## src/rtl/uart_pkg.sv

```systemverilog
// Shared types and helpers for the byte-level UART transmitter.
package uart_pkg;

    typedef enum logic [1:0] {IDLE, START, DATA, STOP} uart_tx_state_e;

    localparam int unsigned UART_DATA_BITS = 8;

    // Rounded clocks-per-bit divider.
    function automatic int unsigned calc_div(input int unsigned clk_hz, input int unsigned baud);
        return (clk_hz + baud / 2) / baud;
    endfunction

endpackage

```

## src/rtl/uart_tx_fifo.sv

```systemverilog
// Small synchronous FIFO holding bytes waiting for the transmitter; head is read combinationally.
module uart_tx_fifo #(
    parameter int unsigned FIFO_AW = 3,
    parameter int unsigned WIDTH   = 8
) (
    input  logic             clk,
    input  logic             rst_n,
    input  logic             push,
    input  logic [WIDTH-1:0] din,
    input  logic             pop,
    output logic [WIDTH-1:0] dout,
    output logic             full,
    output logic             empty
);

    localparam int unsigned DEPTH = 2 ** FIFO_AW;

    logic [WIDTH-1:0]   mem_q [DEPTH];
    logic [FIFO_AW-1:0] wr_ptr_q;
    logic [FIFO_AW-1:0] rd_ptr_q;
    logic [FIFO_AW:0]   count_q;
    logic               do_push;
    logic               do_pop;

    assign full    = (count_q == (FIFO_AW + 1)'(DEPTH));
    assign empty   = (count_q == '0);
    assign do_push = push && !full;
    assign do_pop  = pop && !empty;
    assign dout    = mem_q[rd_ptr_q];

    always_ff @(posedge clk) begin
        if (do_push) begin
            mem_q[wr_ptr_q] <= din;
        end
    end

    always_ff @(posedge clk or negedge rst_n) begin
        if (!rst_n) begin
            wr_ptr_q <= '0;
            rd_ptr_q <= '0;
            count_q  <= '0;
        end else begin
            if (do_push) begin
                wr_ptr_q <= wr_ptr_q + FIFO_AW'(1);
            end
            if (do_pop) begin
                rd_ptr_q <= rd_ptr_q + FIFO_AW'(1);
            end
            if (do_push && !do_pop) begin
                count_q <= count_q + (FIFO_AW + 1)'(1);
            end else if (do_pop && !do_push) begin
                count_q <= count_q - (FIFO_AW + 1)'(1);
            end
        end
    end

endmodule

```

## src/rtl/uart_byte_tx.sv

```systemverilog
// 8N1 (or 8N2) UART transmitter with valid/ready byte input and registered serial output.
// Define UART_TX_FIFO_EN to queue bytes in a uart_tx_fifo instead of a single holding register.
module uart_byte_tx
    import uart_pkg::*;
#(
    parameter int unsigned CLK_HZ    = 27_000_000,
    parameter int unsigned BAUD      = 115_200,
    parameter int unsigned STOP_BITS = 1,
    parameter int unsigned FIFO_AW   = 3
) (
    input  logic                      clk,
    input  logic                      rst_n,
    input  logic [UART_DATA_BITS-1:0] tx_data,
    input  logic                      tx_valid,
    output logic                      tx_ready,
    output logic                      uart_tx,
    output logic                      busy
);

    localparam int unsigned DIV      = calc_div(CLK_HZ, BAUD);
    localparam int unsigned STOP_CYC = STOP_BITS * DIV;
    localparam int unsigned CNT_W    = (STOP_CYC > 2) ? $clog2(STOP_CYC) : 1;

    localparam logic [CNT_W-1:0] DIV_LAST  = CNT_W'(DIV - 1);
    localparam logic [CNT_W-1:0] STOP_LAST = CNT_W'(STOP_CYC - 1);
    localparam logic [2:0]       BIT_LAST  = 3'(UART_DATA_BITS - 1);

    if (STOP_BITS != 1 && STOP_BITS != 2) begin : g_bad_stop_bits
        $error("uart_byte_tx: STOP_BITS must be 1 or 2");
    end
    if (DIV < 2) begin : g_bad_div
        $error("uart_byte_tx: CLK_HZ/BAUD divider must be at least 2");
    end
    if (FIFO_AW < 1) begin : g_bad_fifo_aw
        $error("uart_byte_tx: FIFO_AW must be at least 1");
    end

    logic                      q_push;
    logic                      q_pop;
    logic                      q_full;
    logic                      q_empty;
    logic [UART_DATA_BITS-1:0] q_dout;

    uart_tx_state_e            state_q;
    logic [CNT_W-1:0]          cnt_q;
    logic [2:0]                bit_idx_q;
    logic [UART_DATA_BITS-1:0] shift_q;
    logic                      uart_tx_q;
    logic                      stop_last;

    assign tx_ready = !q_full;
    assign q_push   = tx_valid && !q_full;

`ifdef UART_TX_FIFO_EN
    uart_tx_fifo #(
        .FIFO_AW (FIFO_AW),
        .WIDTH   (UART_DATA_BITS)
    ) u_fifo (
        .clk   (clk),
        .rst_n (rst_n),
        .push  (q_push),
        .din   (tx_data),
        .pop   (q_pop),
        .dout  (q_dout),
        .full  (q_full),
        .empty (q_empty)
    );
`else
    logic [UART_DATA_BITS-1:0] hold_q;
    logic                      hold_full_q;

    // Push needs !full and pop needs full, so the two never coincide.
    always_ff @(posedge clk or negedge rst_n) begin
        if (!rst_n) begin
            hold_q      <= '0;
            hold_full_q <= 1'b0;
        end else if (q_push) begin
            hold_q      <= tx_data;
            hold_full_q <= 1'b1;
        end else if (q_pop) begin
            hold_full_q <= 1'b0;
        end
    end

    assign q_dout  = hold_q;
    assign q_full  = hold_full_q;
    assign q_empty = !hold_full_q;
`endif

    always_comb begin
        stop_last = (state_q == STOP) && (cnt_q == STOP_LAST);
        q_pop     = !q_empty && ((state_q == IDLE) || stop_last);
    end

    // The line register follows state one clock behind, giving accept -> pop -> drive.
    always_ff @(posedge clk or negedge rst_n) begin
        if (!rst_n) begin
            state_q   <= IDLE;
            cnt_q     <= '0;
            bit_idx_q <= '0;
            shift_q   <= '0;
            uart_tx_q <= 1'b1;
        end else begin
            unique case (state_q)
                START:   uart_tx_q <= 1'b0;
                DATA:    uart_tx_q <= shift_q[0];
                default: uart_tx_q <= 1'b1;
            endcase

            unique case (state_q)
                IDLE: begin
                    if (q_pop) begin
                        shift_q   <= q_dout;
                        bit_idx_q <= '0;
                        cnt_q     <= '0;
                        state_q   <= START;
                    end
                end
                START: begin
                    if (cnt_q == DIV_LAST) begin
                        cnt_q   <= '0;
                        state_q <= DATA;
                    end else begin
                        cnt_q <= cnt_q + CNT_W'(1);
                    end
                end
                DATA: begin
                    if (cnt_q == DIV_LAST) begin
                        cnt_q     <= '0;
                        shift_q   <= shift_q >> 1;
                        bit_idx_q <= bit_idx_q + 3'd1;
                        if (bit_idx_q == BIT_LAST) begin
                            state_q <= STOP;
                        end
                    end else begin
                        cnt_q <= cnt_q + CNT_W'(1);
                    end
                end
                STOP: begin
                    if (stop_last) begin
                        cnt_q <= '0;
                        if (q_pop) begin
                            shift_q   <= q_dout;
                            bit_idx_q <= '0;
                            state_q   <= START;
                        end else begin
                            state_q <= IDLE;
                        end
                    end else begin
                        cnt_q <= cnt_q + CNT_W'(1);
                    end
                end
            endcase
        end
    end

    assign uart_tx = uart_tx_q;
    assign busy    = (state_q != IDLE) || !q_empty;

endmodule
```

## config.mk

```make
export PLATFORM = ihp-sg13g2
export DESIGN_NAME = uart_byte_tx
export DESIGN_NICKNAME = d
export VERILOG_FILES = /design/src/rtl/uart_pkg.sv /design/src/rtl/uart_tx_fifo.sv /design/src/rtl/uart_byte_tx.sv
export SDC_FILE = /design/constraint.sdc
export NUM_CORES = 1
export LEC_CHECK = 0
export BUFFER_PORTS_ARGS = -buffer_cell sg13g2_buf_2
export CORE_ASPECT_RATIO = 0.9
export CORE_MARGIN = 24
export CORE_UTILIZATION = 35
export DETAILED_ROUTE_END_ITERATION = 6
export RECOVER_POWER = 50
export SETUP_SLACK_MARGIN = 0.2
export SKIP_CTS_REPAIR_TIMING = 1
export SLEW_MARGIN = 0
export SYNTH_ARGS = -nofsm -noshare
export SYNTH_HDL_FRONTEND = slang
export SYNTH_SLANG_ARGS = --single-unit
```

## constraint.sdc

```tcl
create_clock -name clk -period 2.95 [get_ports clk]
set_clock_uncertainty 0.15 [all_clocks]
set_input_delay 0.295 -clock clk [delete_from_list [all_inputs] [get_ports clk]]
set_output_delay 0.295 -clock clk [all_outputs]
set_load 0.1 [all_outputs]
```

==> metrics.cfg <==
[power]
swShare_pct=22.2
cellLeakagePower_nw=291
combPwrFrac_pct=21.5
power_frac_seq_pct=63.1
peakVddDrop_v=0.00244
pwr_density_cell_mw_per_mm2=445
switchingPower_w=0.000297
internal_power_w=0.00104
clkPwrFrac_pct=15.5

[route]
drtAntennaViolNets=0
wl_per_cell_um=24.7
drt-pass1-iter-count=4
wl_metal2_um=2250
finalWirelength_um=4150
drc=0
route.metal3.wl_um=1810
via_per_inst=6.50
wl_metal4_um=83
routed-via-count=1092
first_iter_violations=38

[finish]
final_util_pct=40.5
regArea_mm2=0.00152
multi_input_area_mm2=0.00112
syn_to_final_growth_pct=8.07
final_cell_mix=31 x dfrbpq_1, 15 x o21ai_1, 15 x mux2_1, 12 x buf_2, 11 x buf_1
layout_commonest_cell=dfrbpq_1
fillCellCount=457
instances_no_fill=168
drive_gt1_share_pct=17.9
n_antenna_cell=0
final_nets=180

[yosys]
syn_area_per_cell_um2=19.6
synth_cell_types=28
ys_warn_count=1
ys_ff_latch=31
yosys.area.top_type_share_pct=54.5
synthMuxAreaShare_pct=14.1
synth-simple-area-share_pct=14.8
yosys-top-cells-area=dfrbpq_1 54%, mux2_1 9.8%, o21ai_1 4.9%
yosysSeqAreaShare_pct=54.5
yosysTopAreaCell=dfrbpq_1
synth_compound_area_share_pct=8.72
synthCells=142
synth_comb_area_leader=simple AND/OR/NAND/NOR gates
synth_fp_nets=153
synthXorXnorAreaFrac_pct=2.60
synth_area_mm2=0.00279

[floorplan]
taps=0
die-width_um=142
num_io_pins=14
fp.coreArea_mm2=0.00743
start_util_pct=37.5
rows=21
dieHeight_um=133
die_area_mm2=0.0188

[min_path]
hold_end=hold_q[1]$_DFFE_PN0P_
hold_path_class=in2reg
min_from=tx_data[1]
min_path_cells=2

[run_status]
run_status=finished clean

[sta]
worst_pin_slew_ns=0.530
fin_ws_ns=1.36
report.final.slew_viol_count=0
period_needed_ns=1.59
relSlewSlack_pct=78.8
fin_tns_setup_ns=0
hold_viol=0
drv_fanout=0
rsz0062_at_grt=no
max_freq_mhz=629
setup_violations=0
post-route-period-util_pct=53.9

[clock_network]
cts_buffer_depth=2
path_clk_slew_ns=0.04
h-tree-depth=3
tritoncts=done
clkSinkCount=31
cts-root-buf=buf_4
cts_made_buffers=9
clk_latency_ns=0.22

[global_route]
grt_pass1_vias=1159
antenna_found_initial=0
grt_max_degree=9
grtUsageTotal_pct=3.35
grt-ovfl-total=0
grt_first_pass_wirelength_um=6940

[job]
drv_cap=0

[setup_path]
timing.rr.end=shift_q[6]$_DFFE_PN0P_
crit_arrival_ns=1.14
reg2reg_slack_ns=1.38
r2r_cells=5
end_kind=primary output
cpMaxStageDelayCell=nor3_1
required_ns=2.51
rr_startpoint=cnt_q[1]$_DFFE_PN0P_
crit_type=reg2out
cpPeakStageDelay_ns=0.31
crit_chain=nor3_1, inv_1, buf_2
cp.buffers_inverters=2
crit_path_max_fanout=7
startpoint_type=register
crit_family=buffers and inverters

[placement]
place_hpwl_um=3040
io_buffers=13
dpl.cell_count=158
place_ws_ns=1.41
gp_congestion=0.469

## cells in the mapped netlist
library cell and instances:
a21o_1 4, a21oi_1 1, a221oi_1 1, a22oi_1 3
and2_1 1, and4_2 1, buf_1 2, buf_2 1
buf_4 2, buf_8 2, dfrbpq_1 31, inv_1 9
mux2_1 15, mux2_2 6, nand2_1 8, nand2b_1 4
nand2b_2 1, nand3_1 4, nand4_1 3, nor2_1 9
nor2b_1 3, nor3_1 6, nor4_1 3, o21ai_1 15
or3_2 1, or4_1 1, xnor2_1 2, xor2_1 3
## worst max path at each step
| stage | startpoint | end | slack (ns) | cells after the start |
|---|---|---|---|---|
| floorplan | state_q[0]$_DFFE_PN0P_ | cnt_q[6]$_DFFE_PN0P_ | 1.54 | 6 |
| global placement | cnt_q[1]$_DFFE_PN0P_ | shift_q[3]$_DFFE_PN0P_ | 1.45 | 5 |
| detailed placement | cnt_q[1]$_DFFE_PN0P_ | shift_q[4]$_DFFE_PN0P_ | 1.41 | 5 |
| CTS | state_q[1]$_DFFE_PN0P_ | busy | 1.36 | 3 |
| global route | state_q[1]$_DFFE_PN0P_ | busy | 1.21 | 3 |
| finish | state_q[1]$_DFFE_PN0P_ | busy | 1.36 | 3 |
## power by group through the flow
stage	logic, W	registers [W]	clock network, W
finish	0.000288	0.000844	0.000207
CTS	0.000291	0.000847	0.000214
detailed placement	0.000287	0.000853	0
floorplan	0.000254	0.000829	0
global route	0.000319	0.000860	0.000232
global placement	0.000283	0.000845	0
## per-stage QoR
| stage | cell area [um2] | hold WS (ns) | total power (W) |
|---|---|---|---|
| floorplan | 2790 | 0.107 | 0.00108 |
| global placement | 2880 | 0.132 | 0.00113 |
| detailed placement | 2880 | 0.130 | 0.00114 |
| CTS | 3010 | 0.109 | 0.00135 |
| global route | 3010 | 0.100 | 0.00141 |
| finish | 3010 | 0.116 | 0.00134 |
## sequential cells by signal, summed over array words and instances, names as in the netlist
| register | flops |
|---|---|
| hold_full_q | 1 |
| state_q | 2 |
| shift_q | 8 |
| hold_q | 8 |
| bit_idx_q | 3 |
| cnt_q | 8 |
| uart_tx | 1 |
## area by class of cell
type / count / area share [%]
Sequential cell: 31 / 50.4
Multi-Input combinational cell: 95 / 37.2
Timing Repair Buffer: 23 / 6.27
Clock buffer: 9 / 4.34
Inverter: 9 / 1.63
Clock inverter: 1 / 0.181
## worst reg2reg max path, delay by kind of cell (launching register included)
kind	cells	stage delay, ns
DFF	1	0.21
buffers and inverters	1	0.23
muxes	1	0.21
and+or+nand+nor	2	0.46
AOI/OAI and AO/OA	1	0.19
## logic make-up after synthesis
group / after synthesis
flip-flops: 31
buffers and inverters: 16
AO/OA/AOI/OAI: 24
XOR/XNOR: 5
AND/OR/NAND/NOR: 45
multiplexers: 21
## layer usage
| metal | GRT usage, % | part of all wire, % | up-vias |
|---|---|---|---|
| Metal1 | - | - | 574 |
| Metal2 | 8.85 | 54 | 496 |
| Metal3 | 4.89 | 44 | 22 |
| Metal4 | 0.0733 | 2.0 | 0 |
| Metal5 | 0 | 0 | - |
No activity file was read; power rests on OpenSTA's default activity.
